$ cat src/rtl/arp_tx_pkg.sv
// Shared ARP/Ethernet constants, FSM state type and payload byte selection for the ARP TX path.
package arp_tx_pkg;

  localparam logic [15:0] ARP_OP_REQ      = 16'd1;
  localparam logic [15:0] ARP_OP_REPLY    = 16'd2;
  localparam logic [15:0] ETH_TYPE_ARP    = 16'h0806;
  localparam logic [15:0] ARP_HTYPE       = 16'h0001;
  localparam logic [15:0] ARP_PTYPE       = 16'h0800;
  localparam int          ARP_LEN         = 28;
  localparam int          ETH_MIN_PAYLOAD = 46;
  localparam logic [47:0] MAC_BCAST       = 48'hFFFF_FFFF_FFFF;

  typedef enum logic {ST_IDLE, ST_SEND} arp_state_e;

  typedef struct packed {
    logic [15:0] oper;
    logic [47:0] sha;
    logic [31:0] spa;
    logic [47:0] tha;
    logic [31:0] tpa;
  } arp_fields_t;

  // Byte idx of the big-endian ARP payload; indices past the 28-byte body shift out to zero padding.
  function automatic logic [7:0] arp_byte(arp_fields_t f, logic [5:0] idx);
    logic [223:0] hdr;
    logic [223:0] sh;
    hdr = {ARP_HTYPE, ARP_PTYPE, 8'd6, 8'd4, f};
    sh  = hdr << {idx, 3'b000};
    return sh[223:216];
  endfunction

endpackage

$ cat src/rtl/arp_tx_if.sv
// Byte-stream link from the ARP TX block toward the MAC TX layer.
interface arp_tx_if;
  logic [7:0]  mac_data;
  logic        mac_valid;
  logic        mac_last;
  logic [47:0] mac_dst_mac;
  logic [15:0] mac_type;
  logic        mac_ready;

  modport master (output mac_data, mac_valid, mac_last, mac_dst_mac, mac_type,
                  input  mac_ready);
  modport slave  (input  mac_data, mac_valid, mac_last, mac_dst_mac, mac_type,
                  output mac_ready);
endinterface

$ cat src/rtl/arp_tx.sv
// ARP request/reply transmitter: pending flags, start-of-frame field snapshot and a byte counter
// feeding a registered field mux, one payload byte per clock toward the MAC.
module arp_tx
  import arp_tx_pkg::*;
#(
  parameter logic [31:0] P_SRC_IP  = 32'hC0A8_0A01,
  parameter logic [47:0] P_SRC_MAC = 48'h0,
  parameter bit          P_PAD_EN  = 1'b1
) (
  input  logic        i_clk,
  input  logic        i_rst,
  input  logic [31:0] i_src_ip,
  input  logic        i_src_ip_valid,
  input  logic [47:0] i_src_mac,
  input  logic        i_src_mac_valid,
  input  logic        i_trig_reply,
  input  logic [47:0] i_dst_mac,
  input  logic [31:0] i_dst_ip,
  input  logic        i_req_valid,
  input  logic [31:0] i_req_ip,
  arp_tx_if.master    mac,
  output logic        o_busy
);

  localparam int         FRAME_LEN = P_PAD_EN ? ETH_MIN_PAYLOAD : ARP_LEN;
  localparam logic [5:0] LAST_IDX  = 6'(FRAME_LEN - 1);

  arp_state_e  state_q, state_d;
  logic [5:0]  cnt_q, cnt_d;
  logic        rep_pend_q, rep_pend_d, req_pend_q, req_pend_d;
  logic [47:0] rep_mac_q, rep_mac_d;
  logic [31:0] rep_ip_q, rep_ip_d, req_ip_q, req_ip_d;
  logic [31:0] src_ip_q, src_ip_d;
  logic [47:0] src_mac_q, src_mac_d;
  arp_fields_t frm_q, frm_d;
  logic [47:0] frm_dst_q, frm_dst_d;
  logic [7:0]  data_q, data_d;
  logic        valid_q, valid_d, last_q, last_d;
  logic [47:0] dst_mac_q, dst_mac_d;
  logic [15:0] type_q, type_d;
  logic        take_rep, take_req;

  always_comb begin
    state_d   = state_q;
    cnt_d     = cnt_q;
    frm_d     = frm_q;
    frm_dst_d = frm_dst_q;
    src_ip_d  = i_src_ip_valid  ? i_src_ip  : src_ip_q;
    src_mac_d = i_src_mac_valid ? i_src_mac : src_mac_q;
    data_d    = 8'h00;
    valid_d   = 1'b0;
    last_d    = 1'b0;
    dst_mac_d = 48'h0;
    type_d    = 16'h0;
    take_rep  = 1'b0;
    take_req  = 1'b0;

    unique case (state_q)
      ST_IDLE: begin
        // Reply wins; the whole frame is frozen here so later address loads cannot tear it.
        if ((rep_pend_q || req_pend_q) && mac.mac_ready) begin
          state_d = ST_SEND;
          cnt_d   = 6'd0;
          if (rep_pend_q) begin
            take_rep  = 1'b1;
            frm_d     = '{ARP_OP_REPLY, src_mac_q, src_ip_q, rep_mac_q, rep_ip_q};
            frm_dst_d = rep_mac_q;
          end else begin
            take_req  = 1'b1;
            frm_d     = '{ARP_OP_REQ, src_mac_q, src_ip_q, 48'h0, req_ip_q};
            frm_dst_d = MAC_BCAST;
          end
        end
      end
      ST_SEND: begin
        valid_d   = 1'b1;
        data_d    = arp_byte(frm_q, cnt_q);
        dst_mac_d = frm_dst_q;
        type_d    = ETH_TYPE_ARP;
        cnt_d     = cnt_q + 6'd1;
        if (cnt_q == LAST_IDX) begin
          last_d  = 1'b1;
          state_d = ST_IDLE;
        end
      end
      default: state_d = ST_IDLE;
    endcase

    // A trigger coinciding with consumption keeps the flag set so a fresh frame follows.
    rep_pend_d = i_trig_reply || (rep_pend_q && !take_rep);
    req_pend_d = i_req_valid  || (req_pend_q && !take_req);
    rep_mac_d  = i_trig_reply ? i_dst_mac : rep_mac_q;
    rep_ip_d   = i_trig_reply ? i_dst_ip  : rep_ip_q;
    req_ip_d   = i_req_valid  ? i_req_ip  : req_ip_q;
  end

  always_ff @(posedge i_clk) begin
    if (i_rst) begin
      state_q    <= ST_IDLE;
      cnt_q      <= 6'd0;
      rep_pend_q <= 1'b0;
      req_pend_q <= 1'b0;
      src_ip_q   <= P_SRC_IP;
      src_mac_q  <= P_SRC_MAC;
      data_q     <= 8'h00;
      valid_q    <= 1'b0;
      last_q     <= 1'b0;
      dst_mac_q  <= 48'h0;
      type_q     <= 16'h0;
    end else begin
      state_q    <= state_d;
      cnt_q      <= cnt_d;
      rep_pend_q <= rep_pend_d;
      req_pend_q <= req_pend_d;
      src_ip_q   <= src_ip_d;
      src_mac_q  <= src_mac_d;
      data_q     <= data_d;
      valid_q    <= valid_d;
      last_q     <= last_d;
      dst_mac_q  <= dst_mac_d;
      type_q     <= type_d;
    end
  end

  // Captured fields are only read under a flag or in SEND, so they need no reset.
  always_ff @(posedge i_clk) begin
    rep_mac_q <= rep_mac_d;
    rep_ip_q  <= rep_ip_d;
    req_ip_q  <= req_ip_d;
    frm_q     <= frm_d;
    frm_dst_q <= frm_dst_d;
  end

  assign mac.mac_data    = data_q;
  assign mac.mac_valid   = valid_q;
  assign mac.mac_last    = last_q;
  assign mac.mac_dst_mac = dst_mac_q;
  assign mac.mac_type    = type_q;
  assign o_busy          = rep_pend_q || req_pend_q || (state_q == ST_SEND);

endmodule

$ cat src/flat_wrapper.sv
// flat-port wrapper written by rule: the top's interface ports become plain ports
module arp_tx_flat import arp_tx_pkg::*;
#(
  parameter logic [31:0] P_SRC_IP  = 32'hC0A8_0A01,
  parameter logic [47:0] P_SRC_MAC = 48'h0,
  parameter bit          P_PAD_EN  = 1'b1
)
  (i_clk, i_rst, i_src_ip, i_src_ip_valid, i_src_mac, i_src_mac_valid, i_trig_reply, i_dst_mac, i_dst_ip, i_req_valid, i_req_ip, o_busy, mac_mac_data, mac_mac_valid, mac_mac_last, mac_mac_dst_mac, mac_mac_type, mac_mac_ready);
  arp_tx_if mac_i ();
  input  logic i_clk;
  input  logic i_rst;
  input  logic [31:0] i_src_ip;
  input  logic i_src_ip_valid;
  input  logic [47:0] i_src_mac;
  input  logic i_src_mac_valid;
  input  logic i_trig_reply;
  input  logic [47:0] i_dst_mac;
  input  logic [31:0] i_dst_ip;
  input  logic i_req_valid;
  input  logic [31:0] i_req_ip;
  output logic o_busy;
  output wire logic [$bits(mac_i.mac_data)-1:0] mac_mac_data;
  output wire logic [$bits(mac_i.mac_valid)-1:0] mac_mac_valid;
  output wire logic [$bits(mac_i.mac_last)-1:0] mac_mac_last;
  output wire logic [$bits(mac_i.mac_dst_mac)-1:0] mac_mac_dst_mac;
  output wire logic [$bits(mac_i.mac_type)-1:0] mac_mac_type;
  input wire logic [$bits(mac_i.mac_ready)-1:0] mac_mac_ready;
  assign mac_mac_data = mac_i.mac_data;
  assign mac_mac_valid = mac_i.mac_valid;
  assign mac_mac_last = mac_i.mac_last;
  assign mac_mac_dst_mac = mac_i.mac_dst_mac;
  assign mac_mac_type = mac_i.mac_type;
  assign mac_i.mac_ready = mac_mac_ready;
  arp_tx #(.P_SRC_IP(P_SRC_IP), .P_SRC_MAC(P_SRC_MAC), .P_PAD_EN(P_PAD_EN)) u_core (.i_clk(i_clk), .i_rst(i_rst), .i_src_ip(i_src_ip), .i_src_ip_valid(i_src_ip_valid), .i_src_mac(i_src_mac), .i_src_mac_valid(i_src_mac_valid), .i_trig_reply(i_trig_reply), .i_dst_mac(i_dst_mac), .i_dst_ip(i_dst_ip), .i_req_valid(i_req_valid), .i_req_ip(i_req_ip), .mac(mac_i), .o_busy(o_busy));
endmodule
$ cat config.mk
export PLATFORM = asap7
export DESIGN_NAME = arp_tx_flat
export DESIGN_NICKNAME = d
export VERILOG_FILES = /design/src/rtl/arp_tx_pkg.sv /design/src/rtl/arp_tx_if.sv /design/src/rtl/arp_tx.sv /design/src/flat_wrapper.sv
export SDC_FILE = /design/constraint.sdc
export NUM_CORES = 1
export LEC_CHECK = 0
export ABC_AREA = 1
export BUFFER_PORTS_ARGS = -buffer_cell BUFx2_ASAP7_75t_R
export CAP_MARGIN = 20
export CORE_MARGIN = 3
export CORE_UTILIZATION = 53
export CORNER = WC
export CTS_CLUSTER_SIZE = 12
export DETAILED_ROUTE_END_ITERATION = 8
export GPL_TIMING_DRIVEN = 0
export PLACE_DENSITY = 0.85
export SYNTH_ARGS = -nofsm -noshare
export SYNTH_HDL_FRONTEND = slang
export SYNTH_SLANG_ARGS = --single-unit
$ cat constraint.sdc
# times in ps, capacitances in fF
create_clock -name i_clk -period 370 [get_ports i_clk]
set_input_delay 55.5 -clock i_clk [delete_from_list [all_inputs] [get_ports i_clk]]
set_output_delay 55.5 -clock i_clk [all_outputs]
set_load 5 [all_outputs]
==> impl_metrics.env, run 1 <==
export IMPL_peakVddDrop_mv=5.44
export IMPL_syn_area_um2=271
export IMPL_crit_fanout=8
export IMPL_via_per_inst=7.11
export IMPL_p_seq_frac=0.464
export IMPL_seq_area_um2=137
export IMPL_p_leak_nw=5030
export IMPL_synth_most_common_cell="DFFHQNx1"
export IMPL_status="finished with violations"
export IMPL_finalNetCount=3097
export IMPL_finalSetupViolCount=212
export IMPL_finalCriticalPeriod_ps=415
export IMPL_finClkSkew_ps=16.7
export IMPL_slew_viol_final=0
export IMPL_crit_required_ps=475
export IMPL_drt_wl_total_mm=8.23
export IMPL_synth_top_area_cell="DFFHQNx1"
export IMPL_multiInputGateArea_um2=111
export IMPL_startpoint_type="register"
export IMPL_p_sw_mw=0.908
export IMPL_num_rows=82
export IMPL_worst_setup_hold_path_clk_slew_ps=19
export IMPL_comb_power_share=0.214
export IMPL_drive_gt1_frac=0.456
export IMPL_power_frac_clock=0.323
export IMPL_worst_pin_slew_ps=123
export IMPL_reg2reg_depth=9
export IMPL_min_path_type="primary input to register"
export IMPL_worstSetupPathType="register to register"
export IMPL_power_density_mw_per_mm2=9030
export IMPL_drc=0
export IMPL_violations="setup timing"
export IMPL_synth_area_leaders="DFFHQNx1 (50%), NOR2x1 (7.8%), AO21x1 (7.7%)"
export IMPL_syn_inst=1995
export IMPL_hold_viol=0
export IMPL_io_pins=274
export IMPL_fillers=1798
export IMPL_max_stage_delay_ps=88
export IMPL_path_cells="INVx2 -> BUFx2 -> NOR2x1 -> BUFx6f -> AND2x6 -> BUFx6f -> INVx11 -> BUFx12f -> OAI22x1"
export IMPL_cts_tree="done"
export IMPL_first_global_vias=19600
export IMPL_hold_path_depth=4
export IMPL_synth_cell_types=29
export IMPL_maxCapViolations=0
export IMPL_vias=21800
export IMPL_firstDrtPassIters=4
export IMPL_critPathArrivalTime_ps=521
export IMPL_cp_slowest_cell="DFFHQNx1"
export IMPL_power_share_switching=0.271
export IMPL_r2r_end="u_core.frm_q[53]"
export IMPL_synthArstFlopShare=0
export IMPL_die_area_um2=819
export IMPL_cts_root_buf="BUFx8"
export IMPL_min_to="u_core.rep_mac_q[32]"
export IMPL_area_growth_pct=36.8
export IMPL_synthTopCellsByCount="DFFHQNx1 (469), INVx1 (307), NOR2x1 (242)"
export IMPL_core_um2=500
export IMPL_dr_first_iter_drc_count=397
export IMPL_clkLatencyLatePin_ps=144
export IMPL_h_tree_depth=2
export IMPL_relSlewSlack=0.616
export IMPL_die_w_um=28.6
export IMPL_die_y_um=28.6
export IMPL_end_kind="register"
export IMPL_synth_warning_count=1
export IMPL_cts_buffers=45
export IMPL_clkSinkCount=469
export IMPL_reg2reg_from="u_core.state_q"
export IMPL_fin_ws_ps=-45.3
export IMPL_finalWeightedCongestion=0.639
export IMPL_antennaDiodeCount=0
export IMPL_dp_slack_ps=-62.6
export IMPL_io_buffers=257
export IMPL_rsz0062_at_grt="yes"
export IMPL_fmax_ghz=2.41
export IMPL_gr_usage_all_layers=0.106
export IMPL_cts_buffer_depth=3
export IMPL_fin_crit_sh=1.12
export IMPL_ys_seq_area_frac=0.504
export IMPL_start_util=0.543
export IMPL_hold_slack_ps=2.34
export IMPL_ys_seq_elements=469
export IMPL_synth_top_area_frac=0.504
export IMPL_grt_max_degree=13
export IMPL_ys_flop_type="DFFHQNx1"
export IMPL_crit_path_frequent_cell="BUFx6f"
export IMPL_grt_pass1_wl_mm=11.1
export IMPL_hpwl_mm=5.23
export IMPL_grt_ovfl_total=0
export IMPL_r2r_setup_slack_ps=-45
export IMPL_min_from="i_dst_mac[32]"
export IMPL_ant_nets=0
export IMPL_internal_power_mw=2.44
export IMPL_syn_area_per_cell_um2=0.136
export IMPL_wl_per_cell_um=2.68
-- cell usage in the layout (no fill, tap or decap), types with 13 or more instances in the layout --
master    count
OAI22x1      60
NOR2x1      219
AOI211x1     14
AO21x1      239
BUFx6f       30
OAI21x1      81
AOI21x1      58
OA21x2      155
BUFx2       859
TIELOx1      13
DFFHQNx1    469
AOI22x1      69
BUFx12f      73
INVx1       302
NAND2x1      35
NOR2x2       25
AND2x2       71
BUFx16f      40
BUFx3        15
-- metal layers --
metal / up-vias / track usage / wire length (um)
M1: 8164 / - / -
M2: 11400 / 0.220 / 2630
M3: 1826 / 0.212 / 3890
M4: 420 / 0.0423 / 1100
M5: 13 / 0.0420 / 580
M6: 9 / 0 / 4
M7: - / 0 / 18
-- power groups by stage --
stage | logic, mW | clock network, mW | registers (mW)
floorplan | 0.427 | 0 | 1.55
global placement | 0.507 | 0 | 1.57
detailed placement | 0.515 | 0 | 1.57
CTS | 0.627 | 1.07 | 1.54
global route | 0.741 | 1.11 | 1.56
finish | 0.716 | 1.08 | 1.55
-- critical path, delay by kind of cell, from the launching register on --
family	cells	cell delay, ps
buf+inv	6	180
flops	1	88
simple gates	2	78
compound gates	1	24
-- logic make-up (layout without fill, tap and decap cells) --
logic type	count (synthesis)	in the layout	synth area share
and+or+nand+nor	388	389	0.127
DFF	469	469	0.504
buffers and inverters	459	1352	0.0946
other	1	13	0.000161
AOI/OAI and AO/OA	678	678	0.274
-- stage by stage --
stage          TNS (ps)  power (mW)   util  instances  cell area, um2
6_report          -4420        3.35  0.743       3065             371
5_1_grt           -4999        3.41  0.743       3065             371
4_1_cts            -334        3.24  0.708       2995             354
3_5_place_dp      -5080        2.09  0.591       2428             295
3_3_place_gp      -5035        2.08  0.591       2428             295
2_1_floorplan         0        1.98      -       2007             272
-- final cells by class --
| type | instances | share of cell area |
|---|---|---|
| timing repair inverter | 1 | 0.000393 |
| sequential | 469 | 0.369 |
| clock inverter | 4 | 0.00283 |
| inverter | 313 | 0.0382 |
| multi-input combinational | 1067 | 0.299 |
| buffer | 145 | 0.0552 |
| clock buffer | 46 | 0.0371 |
| tap | 164 | 0.0129 |
| tie | 13 | 0.00153 |
| timing repair buffer | 843 | 0.184 |
-- worst max path at each step --
| stage | from | end | slack [ps] | cells after the start |
|---|---|---|---|---|
| 2_1_floorplan | u_core.cnt_q[0] | u_core.mac.mac_data[4] | 2 | 7 |
| 3_3_place_gp | u_core.cnt_q[0] | u_core.mac.mac_data[3] | -59 | 8 |
| 3_5_place_dp | u_core.cnt_q[0] | u_core.mac.mac_data[3] | -63 | 8 |
| 4_1_cts | u_core.rep_pend_q | o_busy | -22 | 3 |
| 5_1_grt | u_core.state_q | u_core.frm_q[53] | -48 | 9 |
| 6_report | u_core.state_q | u_core.frm_q[53] | -45 | 9 |
-- registers in the layout, indices dropped and copies added (netlist names), 8 cells and up --
signal,flops
u_core.frm_q,162
u_core.src_ip_q,32
u_core.frm_dst_q,48
u_core.mac.mac_dst_mac,48
u_core.req_ip_q,32
u_core.src_mac_q,48
u_core.mac.mac_data,8
u_core.rep_ip_q,32
u_core.rep_mac_q,48
-- what timing repair did --
action                                 CTS  global route
setup endpoints to repair              216           213
pin swaps                               42            32
gates resized for setup                147           222
hold buffers                           483            27
cloned                                  10            25
setup buffers                           24            20
endpoints found under the hold margin  196            27
Power figures use the tool's default switching activity.
==> run 2, diff against run 1 <==
--- a/config.mk
+++ b/config.mk
@@ -14,7 +14,9 @@
 export CTS_CLUSTER_SIZE = 12
 export DETAILED_ROUTE_END_ITERATION = 8
 export GPL_TIMING_DRIVEN = 0
+export HOLD_SLACK_MARGIN = 5.0
 export PLACE_DENSITY = 0.85
+export REMOVE_ABC_BUFFERS = 1
 export SYNTH_ARGS = -nofsm -noshare
 export SYNTH_HDL_FRONTEND = slang
 export SYNTH_SLANG_ARGS = --single-unit
==> constraint.sdc (replaced) <==
# times in ps, capacitances in fF
create_clock -name i_clk -period 370 [get_ports i_clk]
set_input_delay 55.5 -clock i_clk [delete_from_list [all_inputs] [get_ports i_clk]]
set_output_delay 55.5 -clock i_clk [all_outputs]
set_load 2 [all_outputs]
==> run 2 against run 1 <==
Net effect:
- the run still ends with setup timing unresolved
- global-route usage grew 0.83 points
- hold slack improved by 8.7 ps
- sequential cell count did not move
- design area grew 3.5%
- via count up 2.0%
- wire length rose by 3.0%
- sequential share of layout area is 1.2 points lower
- non-clock buffer count up 22
- utilization increased by 2.6 points
==> impl_metrics.env, run 2 (same netlist as run 1, synthesis figures left out) <==
export IMPL_peakVddDrop_mv=5.44
export IMPL_drt_wl_total_mm=8.47
export IMPL_finalCriticalPeriod_ps=470
export IMPL_gr_usage_all_layers=0.114
export IMPL_slew_viol_final=0
export IMPL_grt_ovfl_total=0
export IMPL_cts_root_buf="BUFx8"
export IMPL_area_growth_pct=41.5
export IMPL_reg2reg_depth=11
export IMPL_die_w_um=28.6
export IMPL_first_global_vias=20300
export IMPL_postPlaceCellArea_um2=296
export IMPL_drive_gt1_frac=0.486
export IMPL_min_path_type="primary input to register"
export IMPL_fin_ws_ps=-99.5
export IMPL_finClkSkew_ps=13.4
export IMPL_cts_tree="done"
export IMPL_finalNetCount=3130
export IMPL_wl_per_cell_um=2.73
export IMPL_worst_setup_hold_path_clk_slew_ps=19
export IMPL_worstSetupPathType="register to register"
export IMPL_critPathArrivalTime_ps=577
export IMPL_grt_max_degree=68
export IMPL_finalSetupViolCount=216
export IMPL_die_area_um2=819
export IMPL_layout_common_cells="BUFx2 (861), DFFHQNx1 (466), INVx1 (302)"
export IMPL_io_pins=274
export IMPL_hpwl_mm=4.51
export IMPL_finalWeightedCongestion=0.541
export IMPL_antennaDiodeCount=0
export IMPL_drc=0
export IMPL_fin_crit_sh=1.27
export IMPL_clkLatencyLatePin_ps=141
export IMPL_ant_nets=0
export IMPL_io_buffers=260
export IMPL_final_cells=3106
export IMPL_final_util=0.768
export IMPL_dp_slack_ps=-335
export IMPL_cts_buffers=45
export IMPL_final_common_cell="BUFx2"
export IMPL_maxCapViolations=0
export IMPL_p_leak_nw=5310
export IMPL_dr_first_iter_drc_count=441
export IMPL_start_util=0.543
export IMPL_via_per_inst=7.16
export IMPL_status="finished with violations"
export IMPL_core_um2=500
export IMPL_relSlewSlack=0.00181
export IMPL_vias=22200
export IMPL_crit_required_ps=478
export IMPL_violations="setup timing"
export IMPL_num_rows=82
export IMPL_grt_pass1_wl_mm=11.8
export IMPL_final_area_um2=384
export IMPL_hold_slack_ps=11.1
export IMPL_largest_reg_flops=162
export IMPL_hold_viol=0
export IMPL_cts_buffer_depth=3
export IMPL_worst_pin_slew_ps=319
export IMPL_dp_cells=2346
export IMPL_die_y_um=28.6
export IMPL_top_register="u_core.frm_q"
export IMPL_end_kind="register"
export IMPL_power_density_mw_per_mm2=8960
export IMPL_startpoint_type="register"
export IMPL_rsz0062_at_grt="yes"
export IMPL_h_tree_depth=2
export IMPL_setup_tns_ps=-10366
export IMPL_hold_path_depth=4
export IMPL_clkSinkCount=469
export IMPL_firstDrtPassIters=4
export IMPL_crit_fanout=7
export IMPL_fmax_ghz=2.13
export IMPL_power_mw=3.44
-- run 2: final cells by class --
type                            count  area (um2)
Timing Repair Buffer             1010        95.8
Sequential cell                   469         137
Fill cell                        1739         116
Clock inverter                      2       0.467
Timing Repair inverter              1      0.0875
Clock buffer                       56        15.0
Tap cell                          164        4.78
Tie cell                           13       0.569
Inverter                          313        14.3
Multi-Input combinational cell   1078         116
-- run 2: path summary, 6_finish.rpt --
kind                             from                endpoint  slack (ps)
setup / recovery      u_core.cnt_q[0]  u_core.mac.mac_data[3]        -100
hold / removal            i_src_ip[7]      u_core.src_ip_q[7]          11
hold reg to reg   u_core.rep_ip_q[10]        u_core.frm_q[10]          75
setup reg to reg      u_core.cnt_q[0]  u_core.mac.mac_data[3]        -100
-- run 2: critical path, stage by stage, from the launching register on --
cell      delay (ps)
DFFHQNx3         114
BUFx16f           43
BUFx12f           26
NOR2x2            21
INVx3             18
BUFx6f            30
BUFx12f           30
OAI22x1           24
OAI21x1           26
NAND2x1           39
NOR2x1            35
NOR2x1            24
-- run 2: power by group --
group	internal [mW]	switching (mW)	total, mW
Clock	0.666	0.454	1.12
Sequential	1.43	0.131	1.56
Combinational	0.428	0.330	0.761
-- run 2: routing by layer --
metal  wire length, um  part of all wire  global-route usage  vias to the layer above
M3                4290              0.51               0.246                     1801
M6                   0                 0                   0                        6
M1                   -                 -                   -                     8249
M2                2550              0.30               0.221                    11900
M5                 433             0.051              0.0378                        8
M7                  18            0.0021                   0                        -
M4                1190              0.14              0.0501                      302
-- run 2: what timing repair did --
item | in CTS | in global routing
pin swaps | 50 | 40
hold endpoints to repair | 195 | 38
cloned | 28 | 8
setup endpoints to repair | 220 | 245
setup buffers | 82 | 28
gates resized for setup | 238 | 159
hold buffers | 503 | 71
==> run 3, diff against run 2 <==
==> constraint.sdc (replaced) <==
# times in ps, capacitances in fF
create_clock -name i_clk -period 370 [get_ports i_clk]
set_input_delay 18.5 -clock i_clk [delete_from_list [all_inputs] [get_ports i_clk]]
set_output_delay 18.5 -clock i_clk [all_outputs]
set_load 2 [all_outputs]
==> run 3 against run 2 <==
Net effect:
- hold slack worse by 0.71 ps
- largest cell class unchanged
- sequential cell count is the same
- design area grew 3.7%
- clock power barely moved
- largest power group unchanged
- clock skew is 2.2 ps higher
- total power is 1.6% higher
- the run still ends with setup timing unresolved
- first-iteration DRC count up 6.6%
- setup slack gained 6.1 ps
- maximum frequency up 1.3%
- sequential power about the same
- via count increased by 7.4%
- final cell count increased by 6.6%
==> impl_metrics.env, run 3 (same netlist as run 1, synthesis figures left out) <==
export IMPL_top_register="u_core.frm_q"
export IMPL_io_buffers=260
export IMPL_end_kind="register"
export IMPL_setup_tns_ps=-9839
export IMPL_path_cells="BUFx16f -> BUFx12f -> NOR2x2 -> INVx3 -> BUFx6f -> BUFx12f -> OAI22x1 -> OAI21x1 -> NAND2x1 -> NOR2x1 -> NOR2x1"
export IMPL_crit_buf_inv=5
export IMPL_clkLatencyLatePin_ps=143
export IMPL_grt_max_degree=68
export IMPL_dr_first_iter_drc_count=470
export IMPL_gr_usage_all_layers=0.114
export IMPL_cp_top_family="buffers and inverters"
export IMPL_power_mw=3.50
export IMPL_layout_common_cells="BUFx2 (1063), DFFHQNx1 (466), INVx1 (301)"
export IMPL_crit_required_ps=480
export IMPL_violations="setup timing"
export IMPL_io_pins=274
export IMPL_grt_pass1_wl_mm=11.8
export IMPL_clkSinkCount=469
export IMPL_via_per_inst=7.21
export IMPL_wl_per_cell_um=2.87
export IMPL_die_w_um=28.6
export IMPL_finalNetCount=3334
export IMPL_die_area_um2=819
export IMPL_relSlewSlack=0.0498
export IMPL_core_um2=500
export IMPL_num_rows=82
export IMPL_drt_wl_total_mm=9.51
export IMPL_drive_gt1_frac=0.518
export IMPL_power_density_mw_per_mm2=8770
export IMPL_grt_ovfl_total=0
export IMPL_antennaDiodeCount=0
export IMPL_hold_slack_ps=10.4
export IMPL_crit_fanout=7
export IMPL_finalWeightedCongestion=0.541
export IMPL_worst_pin_slew_ps=304
export IMPL_dp_slack_ps=-335
export IMPL_slew_viol_final=0
export IMPL_rsz0062_at_grt="yes"
export IMPL_fmax_ghz=2.16
export IMPL_worstSetupPathType="register to register"
export IMPL_finalCriticalPeriod_ps=463
export IMPL_status="finished with violations"
export IMPL_cts_root_buf="BUFx8"
export IMPL_startpoint_type="register"
export IMPL_firstDrtPassIters=4
export IMPL_maxCapViolations=0
export IMPL_hpwl_mm=4.51
export IMPL_peakVddDrop_mv=5.36
export IMPL_hold_viol=0
export IMPL_die_y_um=28.6
export IMPL_fin_crit_sh=1.25
export IMPL_first_global_vias=20500
export IMPL_final_common_cell="BUFx2"
export IMPL_p_leak_nw=5500
export IMPL_vias=23900
export IMPL_cts_buffers=45
export IMPL_cts_buffer_depth=3
export IMPL_finClkSkew_ps=15.6
export IMPL_final_util=0.797
export IMPL_drc=0
export IMPL_cp_slowest_cell="DFFHQNx3"
export IMPL_finalSetupViolCount=215
export IMPL_start_util=0.543
export IMPL_critPathArrivalTime_ps=574
export IMPL_ant_nets=0
export IMPL_largest_reg_flops=162
export IMPL_worst_setup_hold_path_clk_slew_ps=19
export IMPL_max_stage_delay_ps=114
export IMPL_fin_ws_ps=-93.4
export IMPL_area_growth_pct=46.8
export IMPL_min_path_type="primary input to register"
export IMPL_h_tree_depth=2
export IMPL_cts_tree="done"
run 3: cell count changes in the layout (fill, tap and decap cells not counted), moves of 2 or more:
cell and delta:
NOR2x1 +6, NOR2x2 -6, BUFx2 +202, BUFx12f -2
BUFx4f +2, BUFx3 +2
run 3: area by class of cell:
type                    count  area (um2)
flip-flops and latches    469         137
multi-input cells        1078         116
repair buffers           1214         111
fillers                  1629         101
clock buffers              56        15.0
inverters                 313        14.4
well taps                 164        4.78
tie cells                  13       0.569
clock inverters             2       0.467
repair inverters            1      0.0875
run 3: power by group:
part	total, mW	internal [mW]	switching [mW]
combinational	0.804	0.448	0.352
clock	1.13	0.666	0.464
sequential	1.56	1.42	0.134
total	3.50	2.54	0.951
run 3: layer usage:
metal	vias to the layer above	global-route usage	wire length (um)
M7	-	0.00136	16
M6	6	0	5
M5	14	0.0362	616
M4	455	0.0472	1340
M3	2138	0.247	4820
M2	12600	0.223	2710
M1	8657	-	-
run 3: stage by stage:
step	cells	instance area, um2
6_report	3310	398
5_1_grt	3310	398
4_1_cts	3021	371
3_5_place_dp	2346	296
3_3_place_gp	2285	284
2_1_floorplan	1861	260
run 3: timing repair:
| item | CTS | global route |
|---|---|---|
| gates cloned | 29 | 7 |
| hold buffers | 507 | 271 |
| endpoints found under the hold margin | 200 | 197 |
| setup buffers | 84 | 28 |
| setup endpoints to repair | 220 | 244 |
| resized for setup | 235 | 153 |
| pin swaps | 42 | 45 |
run 3: worst min-delay path, stage by stage:
cell and delay, ps:
BUFx2 24, BUFx8 50, AO21x1 49, BUFx2 29
run 3: path summary, 6_finish.rpt:
path	end	slack (ps)	start	cells past startpoint
worst max-delay path	u_core.mac.mac_data[3]	-93	u_core.cnt_q[0]	11
worst min-delay path	u_core.rep_ip_q[17]	10	i_trig_reply	4
worst max register to register	u_core.mac.mac_data[3]	-93	u_core.cnt_q[0]	11
worst min register to register	u_core.frm_q[36]	75	u_core.frm_q[36]	1
